`config.mk`:
```
export PLATFORM = asap7
export DESIGN_NAME = axi_master_traffic_gen
export DESIGN_NICKNAME = d
export VERILOG_FILES = /design/src/rtl/axi_tg_pkg.sv /design/src/rtl/axi_tg_pattern.sv /design/src/rtl/axi_master_traffic_gen.sv
export SDC_FILE = /design/constraint.sdc
export NUM_CORES = 1
export LEC_CHECK = 0
export ABC_AREA = 1
export BUFFER_PORTS_ARGS = -buffer_cell BUFx2_ASAP7_75t_R
export CORE_ASPECT_RATIO = 1.75
export CORE_MARGIN = 1.5
export CORE_UTILIZATION = 51
export CORNER = TC
export CTS_BUF_LIST = BUFx8_ASAP7_75t_R
export DETAILED_ROUTE_END_ITERATION = 7
export PLACE_DENSITY_LB_ADDON = 0.1
export SLEW_MARGIN = 20
export SYNTH_ARGS = -nofsm -noshare
export SYNTH_HDL_FRONTEND = slang
export SYNTH_HIERARCHICAL = 1
export SYNTH_MINIMUM_KEEP_SIZE = 0
export SYNTH_SLANG_ARGS = --single-unit
```
`constraint.sdc`:
```
# times in ps, capacitances in fF
create_clock -name clk -period 710 [get_ports clk]
set_input_delay 71 -clock clk [delete_from_list [all_inputs] [get_ports clk]]
set_output_delay 71 -clock clk [all_outputs]
set_load 1 [all_outputs]
```
`src/rtl/axi_tg_pkg.sv`:
```
// Shared types and constants for the AXI master traffic generator.
package axi_tg_pkg;

    typedef enum logic [2:0] {
        ST_IDLE = 3'd0,
        ST_WA   = 3'd1,
        ST_WD   = 3'd2,
        ST_WB   = 3'd3,
        ST_RA   = 3'd4,
        ST_RD   = 3'd5,
        ST_FIN  = 3'd6
    } tg_state_e;

    localparam logic [1:0] AXI_BURST_INCR = 2'b01;
    localparam logic [1:0] AXI_RESP_OKAY  = 2'b00;

    function automatic logic [15:0] sat_inc(input logic [15:0] v);
        return (v == 16'hFFFF) ? v : v + 16'd1;
    endfunction

endpackage

```
`src/rtl/axi_tg_pattern.sv`:
```
// Expected data for a beat: (burst address + beat*bytes) XOR SEED, resized to DATA_WIDTH.
module axi_tg_pattern
    import axi_tg_pkg::*;
#(
    parameter int unsigned ADDR_WIDTH = 32,
    parameter int unsigned DATA_WIDTH = 32,
    parameter logic [31:0] SEED       = 32'hA5A5_0000
) (
    input  logic [ADDR_WIDTH-1:0] burst_addr,
    input  logic [8:0]            beat,
    output logic [DATA_WIDTH-1:0] data
);

    localparam int unsigned BYTES = DATA_WIDTH / 8;

    logic [ADDR_WIDTH-1:0] beat_addr;

    assign beat_addr = burst_addr + ADDR_WIDTH'(beat) * ADDR_WIDTH'(BYTES);

    // Bits beyond either operand's width are treated as zero.
    for (genvar i = 0; i < DATA_WIDTH; i++) begin : gen_bit
        if (i < ADDR_WIDTH && i < 32) begin : gen_both
            assign data[i] = beat_addr[i] ^ SEED[i];
        end else if (i < ADDR_WIDTH) begin : gen_addr
            assign data[i] = beat_addr[i];
        end else if (i < 32) begin : gen_seed
            assign data[i] = SEED[i];
        end else begin : gen_zero
            assign data[i] = 1'b0;
        end
    end

endmodule

```
`src/rtl/axi_master_traffic_gen.sv`:
```
// AXI master traffic generator: writes NUM_BURSTS INCR bursts of a seeded pattern,
// reads them back and counts data/response errors.
module axi_master_traffic_gen
    import axi_tg_pkg::*;
#(
    parameter int unsigned          ID_WIDTH   = 2,
    parameter int unsigned          ADDR_WIDTH = 32,
    parameter int unsigned          DATA_WIDTH = 32,
    parameter int unsigned          BURST_LEN  = 16,
    parameter int unsigned          NUM_BURSTS = 4,
    parameter logic [ADDR_WIDTH-1:0] BASE_ADDR = '0,
    parameter logic [31:0]          SEED       = 32'hA5A5_0000,
    parameter logic [ID_WIDTH-1:0]  MASTER_ID  = '0
) (
    input  logic                    clk,
    input  logic                    rst,
    input  logic                    start,
    input  logic                    mode,
    output logic                    busy,
    output logic                    done,
    output logic [15:0]             err_cnt,
    output logic                    MASTER_CLK,
    output logic                    MASTER_RSTN,
    output logic [ID_WIDTH-1:0]     MASTER_WR_ADDR_ID,
    output logic [ADDR_WIDTH-1:0]   MASTER_WR_ADDR,
    output logic [7:0]              MASTER_WR_ADDR_LEN,
    output logic [1:0]              MASTER_WR_ADDR_BURST,
    output logic                    MASTER_WR_ADDR_VALID,
    input  logic                    MASTER_WR_ADDR_READY,
    output logic [DATA_WIDTH-1:0]   MASTER_WR_DATA,
    output logic [DATA_WIDTH/8-1:0] MASTER_WR_STRB,
    output logic                    MASTER_WR_DATA_LAST,
    output logic                    MASTER_WR_DATA_VALID,
    input  logic                    MASTER_WR_DATA_READY,
    input  logic [ID_WIDTH-1:0]     MASTER_WR_BACK_ID,
    input  logic [1:0]              MASTER_WR_BACK_RESP,
    input  logic                    MASTER_WR_BACK_VALID,
    output logic                    MASTER_WR_BACK_READY,
    output logic [ID_WIDTH-1:0]     MASTER_RD_ADDR_ID,
    output logic [ADDR_WIDTH-1:0]   MASTER_RD_ADDR,
    output logic [7:0]              MASTER_RD_ADDR_LEN,
    output logic [1:0]              MASTER_RD_ADDR_BURST,
    output logic                    MASTER_RD_ADDR_VALID,
    input  logic                    MASTER_RD_ADDR_READY,
    input  logic [ID_WIDTH-1:0]     MASTER_RD_BACK_ID,
    input  logic [DATA_WIDTH-1:0]   MASTER_RD_BACK_DATA,
    input  logic [1:0]              MASTER_RD_BACK_DATA_RESP,
    input  logic                    MASTER_RD_BACK_DATA_LAST,
    input  logic                    MASTER_RD_BACK_DATA_VALID,
    output logic                    MASTER_RD_DATA_READY
);

    localparam int unsigned BYTES = DATA_WIDTH / 8;
    localparam int unsigned BW    = $clog2(NUM_BURSTS + 1);
    localparam logic [8:0]    LAST_BEAT  = 9'(BURST_LEN - 1);
    localparam logic [BW-1:0] LAST_BURST = BW'(NUM_BURSTS - 1);

    function automatic logic [ADDR_WIDTH-1:0] calc_burst_addr(input logic [BW-1:0] b);
        return BASE_ADDR + ADDR_WIDTH'(b) * ADDR_WIDTH'(BURST_LEN * BYTES);
    endfunction

    tg_state_e             state_q, state_d;
    logic [BW-1:0]         b_q, b_d;
    logic [8:0]            k_q, k_d;
    logic [15:0]           err_q, err_d;
    logic                  done_q, done_d;
    logic                  busy_q, busy_d;
    logic [ID_WIDTH-1:0]   id_q, id_d;
    logic [7:0]            len_q, len_d;
    logic [1:0]            burst_q, burst_d;
    logic                  aw_valid_q, aw_valid_d;
    logic [ADDR_WIDTH-1:0] aw_addr_q, aw_addr_d;
    logic                  w_valid_q, w_valid_d;
    logic [DATA_WIDTH-1:0] w_data_q, w_data_d;
    logic [BYTES-1:0]      strb_q, strb_d;
    logic                  w_last_q, w_last_d;
    logic                  b_ready_q, b_ready_d;
    logic                  ar_valid_q, ar_valid_d;
    logic [ADDR_WIDTH-1:0] ar_addr_q, ar_addr_d;
    logic                  r_ready_q, r_ready_d;

    logic [8:0]            beat_sel;
    logic [DATA_WIDTH-1:0] pat_data;
    logic                  beat_err;

    // One pattern generator: the write path looks one beat ahead, the read path checks the current beat.
    always_comb begin
        beat_sel = 9'd0;
        if (state_q == ST_WD) beat_sel = k_q + 9'd1;
        else if (state_q == ST_RD) beat_sel = k_q;
    end

    axi_tg_pattern #(
        .ADDR_WIDTH (ADDR_WIDTH),
        .DATA_WIDTH (DATA_WIDTH),
        .SEED       (SEED)
    ) u_pattern (
        .burst_addr (calc_burst_addr(b_q)),
        .beat       (beat_sel),
        .data       (pat_data)
    );

    assign beat_err = (MASTER_RD_BACK_DATA != pat_data)
                    | (MASTER_RD_BACK_DATA_RESP != AXI_RESP_OKAY)
                    | (MASTER_RD_BACK_DATA_LAST != (k_q == LAST_BEAT))
                    | (MASTER_RD_BACK_ID != MASTER_ID);

    always_comb begin
        state_d    = state_q;
        b_d        = b_q;
        k_d        = k_q;
        err_d      = err_q;
        done_d     = 1'b0;
        id_d       = id_q;
        len_d      = len_q;
        burst_d    = burst_q;
        aw_valid_d = aw_valid_q;
        aw_addr_d  = aw_addr_q;
        w_valid_d  = w_valid_q;
        w_data_d   = w_data_q;
        strb_d     = strb_q;
        w_last_d   = w_last_q;
        b_ready_d  = b_ready_q;
        ar_valid_d = ar_valid_q;
        ar_addr_d  = ar_addr_q;
        r_ready_d  = r_ready_q;
        case (state_q)
            ST_IDLE: if (start) begin
                err_d   = '0;
                b_d     = '0;
                k_d     = '0;
                id_d    = MASTER_ID;
                len_d   = 8'(BURST_LEN - 1);
                burst_d = AXI_BURST_INCR;
                if (!mode) begin
                    state_d    = ST_WA;
                    aw_valid_d = 1'b1;
                    aw_addr_d  = calc_burst_addr('0);
                end else begin
                    state_d    = ST_RA;
                    ar_valid_d = 1'b1;
                    ar_addr_d  = calc_burst_addr('0);
                end
            end
            ST_WA: if (aw_valid_q && MASTER_WR_ADDR_READY) begin
                aw_valid_d = 1'b0;
                state_d    = ST_WD;
                w_valid_d  = 1'b1;
                w_data_d   = pat_data;
                strb_d     = '1;
                w_last_d   = (LAST_BEAT == 9'd0);
                k_d        = '0;
            end
            ST_WD: if (w_valid_q && MASTER_WR_DATA_READY) begin
                if (w_last_q) begin
                    w_valid_d = 1'b0;
                    w_last_d  = 1'b0;
                    b_ready_d = 1'b1;
                    state_d   = ST_WB;
                end else begin
                    k_d      = k_q + 9'd1;
                    w_data_d = pat_data;
                    w_last_d = (k_q + 9'd1 == LAST_BEAT);
                end
            end
            ST_WB: if (b_ready_q && MASTER_WR_BACK_VALID) begin
                b_ready_d = 1'b0;
                if (MASTER_WR_BACK_RESP != AXI_RESP_OKAY || MASTER_WR_BACK_ID != MASTER_ID)
                    err_d = sat_inc(err_q);
                if (b_q == LAST_BURST) begin
                    b_d        = '0;
                    state_d    = ST_RA;
                    ar_valid_d = 1'b1;
                    ar_addr_d  = calc_burst_addr('0);
                end else begin
                    b_d        = b_q + BW'(1);
                    state_d    = ST_WA;
                    aw_valid_d = 1'b1;
                    aw_addr_d  = calc_burst_addr(b_q + BW'(1));
                end
            end
            ST_RA: if (ar_valid_q && MASTER_RD_ADDR_READY) begin
                ar_valid_d = 1'b0;
                r_ready_d  = 1'b1;
                k_d        = '0;
                state_d    = ST_RD;
            end
            // Beats are counted locally, so a misplaced LAST is an error but does not end the burst.
            ST_RD: if (r_ready_q && MASTER_RD_BACK_DATA_VALID) begin
                if (beat_err) err_d = sat_inc(err_q);
                if (k_q == LAST_BEAT) begin
                    r_ready_d = 1'b0;
                    if (b_q == LAST_BURST) begin
                        b_d     = '0;
                        state_d = ST_FIN;
                        done_d  = 1'b1;
                    end else begin
                        b_d        = b_q + BW'(1);
                        state_d    = ST_RA;
                        ar_valid_d = 1'b1;
                        ar_addr_d  = calc_burst_addr(b_q + BW'(1));
                    end
                end else begin
                    k_d = k_q + 9'd1;
                end
            end
            ST_FIN: state_d = ST_IDLE;
            default: state_d = ST_IDLE;
        endcase
        busy_d = (state_d != ST_IDLE);
    end

    always_ff @(posedge clk) begin
        if (rst) begin
            state_q    <= ST_IDLE;
            b_q        <= '0;
            k_q        <= '0;
            err_q      <= '0;
            done_q     <= 1'b0;
            busy_q     <= 1'b0;
            id_q       <= '0;
            len_q      <= '0;
            burst_q    <= '0;
            aw_valid_q <= 1'b0;
            aw_addr_q  <= '0;
            w_valid_q  <= 1'b0;
            w_data_q   <= '0;
            strb_q     <= '0;
            w_last_q   <= 1'b0;
            b_ready_q  <= 1'b0;
            ar_valid_q <= 1'b0;
            ar_addr_q  <= '0;
            r_ready_q  <= 1'b0;
        end else begin
            state_q    <= state_d;
            b_q        <= b_d;
            k_q        <= k_d;
            err_q      <= err_d;
            done_q     <= done_d;
            busy_q     <= busy_d;
            id_q       <= id_d;
            len_q      <= len_d;
            burst_q    <= burst_d;
            aw_valid_q <= aw_valid_d;
            aw_addr_q  <= aw_addr_d;
            w_valid_q  <= w_valid_d;
            w_data_q   <= w_data_d;
            strb_q     <= strb_d;
            w_last_q   <= w_last_d;
            b_ready_q  <= b_ready_d;
            ar_valid_q <= ar_valid_d;
            ar_addr_q  <= ar_addr_d;
            r_ready_q  <= r_ready_d;
        end
    end

    assign busy                 = busy_q;
    assign done                 = done_q;
    assign err_cnt              = err_q;
    assign MASTER_CLK           = clk;
    assign MASTER_RSTN          = ~rst;
    assign MASTER_WR_ADDR_ID    = id_q;
    assign MASTER_WR_ADDR       = aw_addr_q;
    assign MASTER_WR_ADDR_LEN   = len_q;
    assign MASTER_WR_ADDR_BURST = burst_q;
    assign MASTER_WR_ADDR_VALID = aw_valid_q;
    assign MASTER_WR_DATA       = w_data_q;
    assign MASTER_WR_STRB       = strb_q;
    assign MASTER_WR_DATA_LAST  = w_last_q;
    assign MASTER_WR_DATA_VALID = w_valid_q;
    assign MASTER_WR_BACK_READY = b_ready_q;
    assign MASTER_RD_ADDR_ID    = id_q;
    assign MASTER_RD_ADDR       = ar_addr_q;
    assign MASTER_RD_ADDR_LEN   = len_q;
    assign MASTER_RD_ADDR_BURST = burst_q;
    assign MASTER_RD_ADDR_VALID = ar_valid_q;
    assign MASTER_RD_DATA_READY = r_ready_q;

endmodule

```
==> results of run 1 <==
[report_power, final]
group          switching [mW]  internal (mW)  total, mW
Sequential            0.00434          0.148      0.152
Clock                  0.0557         0.0666      0.122
Combinational          0.0756         0.0512      0.127
[area by class of cell]
class | count | share of cell area (%)
Sequential cell | 79 | 17.9
Tie cell | 171 | 5.80
Clock inverter | 6 | 0.339
Tap cell | 144 | 3.26
Timing Repair Buffer | 130 | 7.50
Inverter | 178 | 6.28
Clock buffer | 14 | 1.82
Multi-Input combinational cell | 657 | 57.1
[cells in the final DEF (no fill, tap or decap), types with 10 or more instances in the layout]
cell type / synthesis / final
AO21x1_ASAP7_75t_R: 12 / 12
OR3x1_ASAP7_75t_R: 12 / 12
AOI21x1_ASAP7_75t_R: 94 / 94
AND2x2_ASAP7_75t_R: 33 / 33
TIELOx1_ASAP7_75t_R: 1 / 171
NAND2x1_ASAP7_75t_R: 130 / 130
XOR2x1_ASAP7_75t_R: 11 / 11
NOR2x1_ASAP7_75t_R: 96 / 96
OA21x2_ASAP7_75t_R: 43 / 43
NAND2x2_ASAP7_75t_R: 24 / 24
NAND3x1_ASAP7_75t_R: 20 / 20
AND3x1_ASAP7_75t_R: 23 / 23
XNOR2x2_ASAP7_75t_R: 22 / 22
BUFx2_ASAP7_75t_R: 97 / 126
NOR3x1_ASAP7_75t_R: 12 / 12
OAI21x1_ASAP7_75t_R: 30 / 30
INVx2_ASAP7_75t_R: 9 / 10
INVx1_ASAP7_75t_R: 166 / 167
XOR2x2_ASAP7_75t_R: 57 / 57
BUFx8_ASAP7_75t_R: 0 / 13
DFFHQNx1_ASAP7_75t_R: 79 / 79
[flip-flops by register name, indices dropped and copies added, names as in the netlist]
register	cells
MASTER_WR_BACK_READY	1
busy	1
MASTER_RD_ADDR	3
MASTER_WR_STRB	1
MASTER_WR_ADDR	3
MASTER_RD_ADDR_BURST	1
k_q	9
b_q	3
done	1
err_cnt	16
MASTER_RD_DATA_READY	1
state_q	3
MASTER_WR_ADDR_VALID	1
MASTER_WR_DATA_LAST	1
MASTER_RD_ADDR_VALID	1
MASTER_WR_DATA	32
MASTER_WR_DATA_VALID	1
[metrics by stage]
stage                     power [mW]  hold slack [ps]  worst slack (ps)  utilization (%)  cells
after floorplan                0.272             54.6              99.7                -   1196
after CTS                      0.403             32.9              69.1             59.0   1379
final                          0.401             36.9              64.3             59.0   1379
after detailed placement       0.285             57.2              69.6             57.8   1360
after global routing           0.416             32.5              45.0             59.0   1379
after global placement         0.285             55.9              76.5             57.8   1360
[cells by family (layout without fill, tap and decap cells)]
family,count (synthesis),after routing,share of synthesized area (%)
and+or+nand+nor,373,373,32.6
buffers and inverters,289,328,15.0
AOI/OAI and AO/OA,191,191,18.8
xor gates and xnor gates,92,92,13.1
DFF,79,79,20.2
adders and majority gates,1,1,0.179
other,1,171,0.0384
[cells in the mapped netlist (all sizes together)]
cell type	instances
INV	178
NAND2	154
BUF	111
NOR2	104
AOI21	94
DFFHQN	79
XOR2	68
OA21	43
AND2	34
OAI21	30
XNOR2	24
AND3	23
NAND3	20
AO21	12
NOR3	12
OR3	12
AND4	8
AO32	8
OR4	4
OA211	2
AND5	1
AO221	1
AOI22	1
FA	1
OR5	1
TIELO	1
[critical path: stages, from the launching register on]
cell,delay (ps)
DFFHQNx1_ASAP7_75t_R,74
NOR2x1_ASAP7_75t_R,33
NAND2x1_ASAP7_75t_R,32
NOR2x1_ASAP7_75t_R,26
AND3x1_ASAP7_75t_R,27
XOR2x2_ASAP7_75t_R,40
AO32x1_ASAP7_75t_R,41
XNOR2x2_ASAP7_75t_R,45
NOR2x2_ASAP7_75t_R,14
AND2x2_ASAP7_75t_R,25
NOR2x1_ASAP7_75t_R,20
NAND2x1_ASAP7_75t_R,22
XOR2x1_ASAP7_75t_R,30
XOR2x2_ASAP7_75t_R,31
NOR2x1_ASAP7_75t_R,17
NAND2x1_ASAP7_75t_R,12
NOR2x1_ASAP7_75t_R,13
NAND2x1_ASAP7_75t_R,11
NOR2x1_ASAP7_75t_R,13
AOI21x1_ASAP7_75t_R,14
NAND2x2_ASAP7_75t_R,13
BUFx6f_ASAP7_75t_R,30
NAND2x1_ASAP7_75t_R,18
AOI21x1_ASAP7_75t_R,14
[metal layers]
layer	track usage, %	wire length (um)	vias to the layer above
M7	0	0	-
M6	0	0	0
M5	3.04	105	0
M4	3.56	181	98
M3	22.3	1390	324
M2	16.8	834	4092
M1	-	-	3312
[worst paths after layout]
kind | from | to | slack (ps)
setup / recovery | k_q[0]$_SDFFE_PP0P_ | err_cnt[15]$_SDFFE_PP0P_ | 64
hold / removal | start | MASTER_RD_ADDR_BURST[0]$_SDFFE_PP0P_ | 37
setup reg to reg | k_q[0]$_SDFFE_PP0P_ | err_cnt[15]$_SDFFE_PP0P_ | 64
hold reg to reg | MASTER_RD_ADDR_VALID$_SDFFE_PP0P_ | MASTER_RD_ADDR_VALID$_SDFFE_PP0P_ | 58
==> impl_metrics.py, run 1 <==
metrics = {
    "outcome": {
        "run_status": "completed",
    },
    "cells_and_area": {
        "fillers": 1338,
        "final_design_area_no_fill_sq_um": 129,
        "areaGrowthSynthToFinish_pct": 13.2,
        "area.sequential_sq_um": 23.0,
        "net_count_of_the_finished_layout": 1281,
        "multi_input_comb_area_sq_um": 73.6,
        "diodes": 0,
        "drive_gt1_share_pct": 28.4,
    },
    "clock_network": {
        "tritoncts": "built",
        "cts.repair.resized": 0,
        "cts_hold_buffers": 0,
        "post_cts_setup_driven_buffer_insertion_count": 0,
        "clkLatencyLatePin_ps": 78,
        "clkTransAtPathRegs_ps": 17,
    },
    "floorplanning": {
        "design.die.area_sq_um": 325,
        "die_y_um": 22.8,
        "std_cell_rows": 72,
        "design.portCount": 200,
        "fp.coreArea_sq_um": 218,
        "initial_utilization_pct": 52.1,
        "die_w_um": 14.3,
    },
    "logic_synthesis": {
        "postSynthAreaPerCell_sq_um": 0.111,
        "synthesis.instances": 1026,
        "synth_largest_area_cell": "DFFHQNx1_ASAP7_75t_R",
        "yosys.area.top_type_share_pct": 20.2,
        "netlist_top_cells_area": "DFFHQNx1_ASAP7_75t_R 20%, NAND2x1_ASAP7_75t_R 10%, AOI21x1_ASAP7_75t_R 9.6%, XOR2x2_ASAP7_75t_R 8.0%, NOR2x1_ASAP7_75t_R 7.4%",
        "synth.yosys.warnings": 33,
        "postSynthRegisterBits": 79,
        "synth_cell_types": 40,
        "synth_seq_area_share_pct": 20.2,
        "mappedNetlistArea_sq_um": 114,
    },
    "timing": {
        "totalNegativeSetupSlack_ps": 0,
        "finalHoldViolCount": 0,
        "worst_margin_slew_ps": 190,
        "post-route-period-util_pct": 90.9,
        "grt_setup_unrepaired": "no",
        "final_period_minus_worst_setup_slack_ps": 646,
        "fin_skew_ps": 3.53,
        "max_slew_margin_pct": 40.7,
        "maxSlewViolCount": 0,
        "maxClockFrequency_mhz": 1550,
        "setup_viol_count_final": 0,
    },
    "drt": {
        "via_count": 7826,
        "dr_pass1_iterations": 2,
        "ant_nets": 0,
        "route.detailed.wl_per_inst_um": 1.82,
        "drt_wl_total_um": 2510,
        "drt_iter0_drc": 99,
        "via_count_normalized_by_instance_count": 5.68,
        "remaining_drc_errors": 0,
    },
    "setup_path": {
        "timing.critical_path.from_type": "register",
        "critical_path_at_ps": 706,
        "worst_r2r_path_depth": 23,
        "critPathMaxFanout": 16,
        "criticalPathCategory": "register to register",
        "worst-endpoint-required_ps": 771,
        "timing.critical_path.to_type": "register",
    },
    "pwr": {
        "cellLeakagePower_nw": 108,
        "ir_worst_vdd_uv": 2190,
        "power_density_normalized_to_cell_area_mw_per_mm2": 3120,
    },
    "worst_hold_path": {
        "whs_path_depth": 3,
        "worst_min_delay_path_category": "primary input to register",
    },
    "placement": {
        "postPlaceCellArea_sq_um": 126,
        "replace_congestion": 0.551,
        "hpwlAfterDp_um": 2170,
        "io_buffer_count": 127,
    },
    "flow_run": {
        "drv.max_cap_violation_count": 0,
    },
    "global_routing": {
        "pin_count_of_the_biggest_net_entering_global_routing": 65,
        "global_route.usage.total_pct": 9.53,
        "grt_pass1_vias": 7668,
        "grt_overflow_total": 0,
        "grt_first_pass_wirelength_um": 3890,
    },
}
Note: power is estimated with default switching activity, not from simulation.
==> run 2, diff against run 1 <==
Settings changed: CORE_UTILIZATION 51 to 43.
==> impl_metrics.py, run 2 (synthesized netlist as in run 1, its figures left out) <==
metrics = {
    "outcome": {
        "run_status": "completed",
    },
    "timing": {
        "maxClockFrequency_mhz": 1540,
        "setup_viol_count_final": 0,
        "maxSlewViolCount": 0,
        "fin_skew_ps": 3.97,
        "worst_margin_slew_ps": 177,
        "totalNegativeSetupSlack_ps": 0,
        "final_period_minus_worst_setup_slack_ps": 651,
        "finalHoldViolCount": 0,
        "max_slew_margin_pct": 44.8,
        "post-route-period-util_pct": 91.6,
        "grt_setup_unrepaired": "no",
    },
    "setup_path": {
        "critPathCapture": "err_cnt[8]$_SDFFE_PP0P_",
        "worst_r2r_path_depth": 23,
        "timing.reg2reg.setup_slack_ps": 59,
        "critical_path_at_ps": 715,
        "criticalPathCategory": "register to register",
        "timing.critical_path.to_type": "register",
        "critPathLaunch": "k_q[1]$_SDFFE_PP0P_",
        "reg2reg_to": "err_cnt[8]$_SDFFE_PP0P_",
        "r2r-start": "k_q[1]$_SDFFE_PP0P_",
        "timing.critical_path.from_type": "register",
        "worst-endpoint-required_ps": 775,
        "critPathMaxFanout": 11,
    },
    "drt": {
        "dr_pass1_iterations": 3,
        "via_count": 7854,
        "drt_wl_total_um": 2580,
        "remaining_drc_errors": 0,
        "route.detailed.wl_per_inst_um": 1.85,
        "ant_nets": 0,
        "drt_iter0_drc": 100,
        "via_count_normalized_by_instance_count": 5.63,
    },
    "global_routing": {
        "pin_count_of_the_biggest_net_entering_global_routing": 42,
        "grt_overflow_total": 0,
        "global_route.usage.total_pct": 8.52,
        "grt_pass1_vias": 7742,
        "grt_first_pass_wirelength_um": 3970,
    },
    "clock_network": {
        "tritoncts": "built",
        "cts_hold_buffers": 0,
        "clkLatencyLatePin_ps": 80,
        "cts.repair.resized": 0,
        "clkTransAtPathRegs_ps": 20,
        "post_cts_setup_driven_buffer_insertion_count": 0,
    },
    "cells_and_area": {
        "drive_gt1_share_pct": 28.6,
        "flip_flop_count_of_the_largest_register_after_layout": 32,
        "diodes": 0,
        "final_core_density_pct": 49.7,
        "final_cell_count_no_fill": 1395,
        "final_cell_mix": "171 x TIELOx1_ASAP7_75t_R, 166 x INVx1_ASAP7_75t_R, 130 x NAND2x1_ASAP7_75t_R",
        "net_count_of_the_finished_layout": 1283,
        "areaGrowthSynthToFinish_pct": 14.2,
        "layout.cells.most_common": "TIELOx1_ASAP7_75t_R",
    },
    "floorplanning": {
        "fp.coreArea_sq_um": 261,
        "die_y_um": 24.5,
        "design.die.area_sq_um": 375,
        "initial_utilization_pct": 43.5,
        "std_cell_rows": 79,
        "die_w_um": 15.3,
        "design.portCount": 200,
    },
    "flow_run": {
        "drv.max_cap_violation_count": 0,
    },
    "pwr": {
        "power_density_normalized_to_cell_area_mw_per_mm2": 3150,
        "share_comb_of_total_power_pct": 31.3,
        "internal_power_consumption_mw": 0.264,
        "clockPowerShare_pct": 31.7,
        "power.sequential.fraction_pct": 37.1,
        "ir_worst_vdd_uv": 1400,
        "report.power.total_mw": 0.409,
        "switchingPower_mw": 0.144,
        "cellLeakagePower_nw": 108,
        "switching_share_pct": 35.3,
    },
    "placement": {
        "place_inst": 1376,
        "hpwlAfterDp_um": 2210,
        "replace_congestion": 0.546,
        "io_buffer_count": 127,
    },
    "worst_hold_path": {
        "worst_min_delay_path_category": "primary input to register",
    },
}
run 2: cell types whose count changed in the layout (fill, tap and decap cells not counted):
cell / change
CKINVDCx5p33_ASAP7_75t_R: +2
INVx8_ASAP7_75t_R: +1
INVx2_ASAP7_75t_R: -1
INVx6_ASAP7_75t_R: +1
BUFx8_ASAP7_75t_R: -1
INVx3_ASAP7_75t_R: -2
INVx1_ASAP7_75t_R: -1
INVx4_ASAP7_75t_R: +1
BUFx3_ASAP7_75t_R: +2
run 2: cell type report:
cell class                 instances  area (sq um)
clock buffer                      13          2.17
tap                              158          4.61
timing repair buffer             132          9.84
tie                              171          7.48
inverter                         178          8.09
sequential                        79          23.0
fill                            1546           131
clock inverter                     7          1.18
multi-input combinational        657          73.6
run 2: metal layers:
metal	track usage [%]	wire, um	vias to the layer above
M7	0	0	-
M6	0	0	0
M5	2.69	92	0
M4	3.15	179	90
M3	19.6	1410	295
M2	15.5	898	4155
M1	-	-	3314
run 2: power by group through the flow:
stage          registers [mW]  logic [mW]  clock network (mW)
6_report                0.152       0.128               0.129
5_1_grt                 0.152       0.136               0.137
4_1_cts                 0.152       0.128               0.132
3_5_place_dp            0.157       0.127             0.00213
3_3_place_gp            0.157       0.127             0.00213
2_1_floorplan           0.156       0.113             0.00213
run 2: worst min path at each step:
stage | startpoint | end | slack, ps | cells past startpoint
2_1_floorplan | MASTER_RD_ADDR_VALID$_SDFFE_PP0P_ | MASTER_RD_ADDR_VALID$_SDFFE_PP0P_ | 55 | 1
3_3_place_gp | MASTER_RD_ADDR_VALID$_SDFFE_PP0P_ | MASTER_RD_ADDR_VALID$_SDFFE_PP0P_ | 56 | 1
3_5_place_dp | MASTER_RD_ADDR_VALID$_SDFFE_PP0P_ | MASTER_RD_ADDR_VALID$_SDFFE_PP0P_ | 57 | 1
4_1_cts | MASTER_RD_BACK_DATA_VALID | done$_SDFF_PP0_ | 30 | 3
5_1_grt | MASTER_RD_BACK_DATA_VALID | done$_SDFF_PP0_ | 31 | 3
6_report | MASTER_RD_BACK_DATA_VALID | done$_SDFF_PP0_ | 34 | 3
run 2: stage by stage:
step | hold slack [ps] | setup WS (ps) | area [sq um]
6_report | 33.6 | 59.5 | 130
5_1_grt | 31.0 | 32.7 | 130
4_1_cts | 30.1 | 58.8 | 130
3_5_place_dp | 56.8 | 63.1 | 127
3_3_place_gp | 56.0 | 66.4 | 127
2_1_floorplan | 54.6 | 99.7 | 121
run 2: worst max-delay path, cell delays in order, from the launching register on:
cell and delay [ps]:
DFFHQNx1_ASAP7_75t_R 64, NOR2x1_ASAP7_75t_R 26, NAND2x1_ASAP7_75t_R 30, NOR2x1_ASAP7_75t_R 25
AND3x1_ASAP7_75t_R 27, XOR2x2_ASAP7_75t_R 39, AO32x1_ASAP7_75t_R 41, XNOR2x2_ASAP7_75t_R 45
NOR2x2_ASAP7_75t_R 15, AND2x2_ASAP7_75t_R 25, NOR2x1_ASAP7_75t_R 20, NAND2x1_ASAP7_75t_R 24
XOR2x1_ASAP7_75t_R 28, XOR2x2_ASAP7_75t_R 30, NOR2x1_ASAP7_75t_R 16, NAND2x1_ASAP7_75t_R 12
NOR2x1_ASAP7_75t_R 13, NAND2x1_ASAP7_75t_R 11, NOR2x1_ASAP7_75t_R 13, AOI21x1_ASAP7_75t_R 14
NAND2x2_ASAP7_75t_R 47, BUFx3_ASAP7_75t_R 39, NAND2x2_ASAP7_75t_R 10, AOI21x1_ASAP7_75t_R 11
==> run 3, diff against run 2 <==
Settings changed: GPL_TIMING_DRIVEN set to 0.
==> impl_metrics.py, run 3 (synthesized netlist as in run 1, its figures left out) <==
metrics = {
    "floorplanning": {
        "design.portCount": 200,
        "std_cell_rows": 79,
        "initial_utilization_pct": 43.5,
        "die_y_um": 24.5,
        "design.die.area_sq_um": 375,
        "fp.coreArea_sq_um": 261,
        "die_w_um": 15.3,
    },
    "timing": {
        "maxSlewViolCount": 0,
        "fin_skew_ps": 4.35,
        "max_slew_margin_pct": 77.1,
        "finalHoldViolCount": 0,
        "totalNegativeSetupSlack_ps": 0,
        "maxClockFrequency_mhz": 1500,
        "worst_margin_slew_ps": 73.2,
        "setup_viol_count_final": 0,
        "grt_setup_unrepaired": "no",
        "post-route-period-util_pct": 94.2,
        "final_period_minus_worst_setup_slack_ps": 669,
    },
    "drt": {
        "ant_nets": 0,
        "remaining_drc_errors": 0,
        "via_count_normalized_by_instance_count": 5.43,
        "route.detailed.wl_per_inst_um": 1.74,
        "dr_pass1_iterations": 4,
        "via_count": 8146,
        "drt_iter0_drc": 50,
        "drt_wl_total_um": 2610,
    },
    "cells_and_area": {
        "net_count_of_the_finished_layout": 1387,
        "flip_flop_count_of_the_largest_register_after_layout": 32,
        "multi_input_comb_area_sq_um": 73.6,
        "layout.cells.most_common": "BUFx2_ASAP7_75t_R",
        "diodes": 0,
        "area.sequential_sq_um": 23.0,
        "fillers": 1593,
        "areaGrowthSynthToFinish_pct": 21.5,
        "final_cell_mix": "223 x BUFx2_ASAP7_75t_R, 171 x TIELOx1_ASAP7_75t_R, 166 x INVx1_ASAP7_75t_R",
        "drive_gt1_share_pct": 34.2,
    },
    "setup_path": {
        "crit_path_cell_trace": "NOR2x1, NAND2x1, NOR2x1, AND3x1, XOR2x2, AO32x1, XNOR2x2, NOR2x2, AND2x2, NOR2x1, NAND2x1, XOR2x1, XOR2x2, NOR2x1, NAND2x1, NOR2x1, NAND2x1, NOR2x1, AOI21x1, NAND2x2, BUFx12f, NAND2x2, AOI21x1",
        "slowest_stage": "DFFHQNx1_ASAP7_75t_R",
        "critical_path.most_common_cell": "NOR2x1_ASAP7_75t_R",
        "timing.critical_path.from_type": "register",
        "critical-path-top-delay-family": "simple AND/OR/NAND/NOR gates",
        "critical_path_at_ps": 733,
        "crit_buf_inv": 1,
        "critical_path.max_stage_delay_ps": 77,
        "r2r-start": "k_q[0]$_SDFFE_PP0P_",
        "criticalPathCategory": "register to register",
        "worst-endpoint-required_ps": 774,
        "critPathLaunch": "k_q[0]$_SDFFE_PP0P_",
        "timing.critical_path.to_type": "register",
        "critPathMaxFanout": 10,
    },
    "global_routing": {
        "use_m3_pct": 20.1,
        "busiest_layer_in_global_routing": "M3",
        "grt_overflow_total": 0,
        "gr-usage-m4_pct": 3.63,
        "grt_first_pass_wirelength_um": 4050,
        "groute.layer.m2.usage_pct": 15.5,
        "global_route.usage.total_pct": 8.66,
        "grt_pass1_vias": 7905,
        "pin_count_of_the_biggest_net_entering_global_routing": 16,
    },
    "clock_network": {
        "cts.repair.resized": 0,
        "clkTransAtPathRegs_ps": 17,
        "cts_hold_buffers": 0,
        "clkLatencyLatePin_ps": 79,
        "post_cts_setup_driven_buffer_insertion_count": 0,
        "tritoncts": "built",
    },
    "pwr": {
        "ir_worst_vdd_uv": 1400,
        "power_density_normalized_to_cell_area_mw_per_mm2": 3040,
        "cellLeakagePower_nw": 123,
        "report.power.total_mw": 0.420,
    },
    "placement": {
        "hpwlAfterDp_um": 2310,
        "replace_congestion": 0.541,
        "io_buffer_count": 126,
    },
    "worst_hold_path": {
        "worst_hold_startpoint": "start",
        "worst_min_delay_path_category": "primary input to register",
    },
    "outcome": {
        "run_status": "completed",
    },
    "flow_run": {
        "drv.max_cap_violation_count": 0,
    },
}
-- run 3: changes by cell type in the layout (fill, tap and decap cells not counted) --
cell                      previous run  this run
BUFx3_ASAP7_75t_R                    5         3
CKINVDCx5p33_ASAP7_75t_R             2         0
CKINVDCx6p67_ASAP7_75t_R             0         2
BUFx6f_ASAP7_75t_R                   2         5
INVx6_ASAP7_75t_R                    2         1
BUFx12f_ASAP7_75t_R                  0         2
INVx5_ASAP7_75t_R                    0         1
BUFx2_ASAP7_75t_R                  126       223
BUFx4_ASAP7_75t_R                    0         2
INVx8_ASAP7_75t_R                    2         1
BUFx5_ASAP7_75t_R                    0         2
INVx4_ASAP7_75t_R                    2         1
INVx2_ASAP7_75t_R                    9        11
-- run 3: layout make-up --
type	count	share of cell area, %
buffer	111	6.53
sequential	79	16.7
inverter	178	5.85
clock inverter	7	0.801
multi-input combinational	657	53.3
tie	171	5.41
tap	158	3.33
clock buffer	13	1.57
timing repair buffer	125	6.59
-- run 3: metal layers --
| metal | routed length, um | share of wire [%] |
|---|---|---|
| M7 | 0 | 0 |
| M6 | 0 | 0 |
| M5 | 90 | 3.4 |
| M4 | 210 | 8.0 |
| M3 | 1430 | 55 |
| M2 | 879 | 34 |
-- run 3: power by group --
| part | switching [mW] | leakage (nW) | internal (mW) |
|---|---|---|---|
| registers | 0.00379 | 17.5 | 0.148 |
| logic | 0.0799 | 101 | 0.0623 |
| clock network | 0.0598 | 3.81 | 0.0659 |
| total | 0.144 | 123 | 0.276 |
-- run 3: worst paths after layout --
check | end | slack [ps] | cells past startpoint
worst max register to register | err_cnt[10]$_SDFFE_PP0P_ | 41 | 23
worst max-delay path | err_cnt[10]$_SDFFE_PP0P_ | 41 | 23
worst min-delay path | MASTER_RD_ADDR_BURST[0]$_SDFFE_PP0P_ | 35 | 3
worst min register to register | MASTER_RD_ADDR_VALID$_SDFFE_PP0P_ | 57 | 1
-- run 3: stage by stage --
| step | instance area (sq um) | util, % | cells | setup WS, ps | hold WS, ps |
|---|---|---|---|---|---|
| floorplan | 121 | - | 1196 | 99.7 | 54.6 |
| global placement | 135 | 51.7 | 1480 | 44.5 | 56.0 |
| detailed placement | 135 | 51.7 | 1480 | 40.8 | 56.8 |
| CTS | 138 | 52.9 | 1499 | 41.3 | 32.3 |
| global route | 138 | 52.9 | 1499 | 16.4 | 33.7 |
| finish | 138 | 52.9 | 1499 | 41.3 | 35.5 |
-- run 3: worst min-delay path: cells and delay by family --
family          cells  cell delay (ps)
simple gates        1               18
buf+inv             1               19
compound gates      1               20
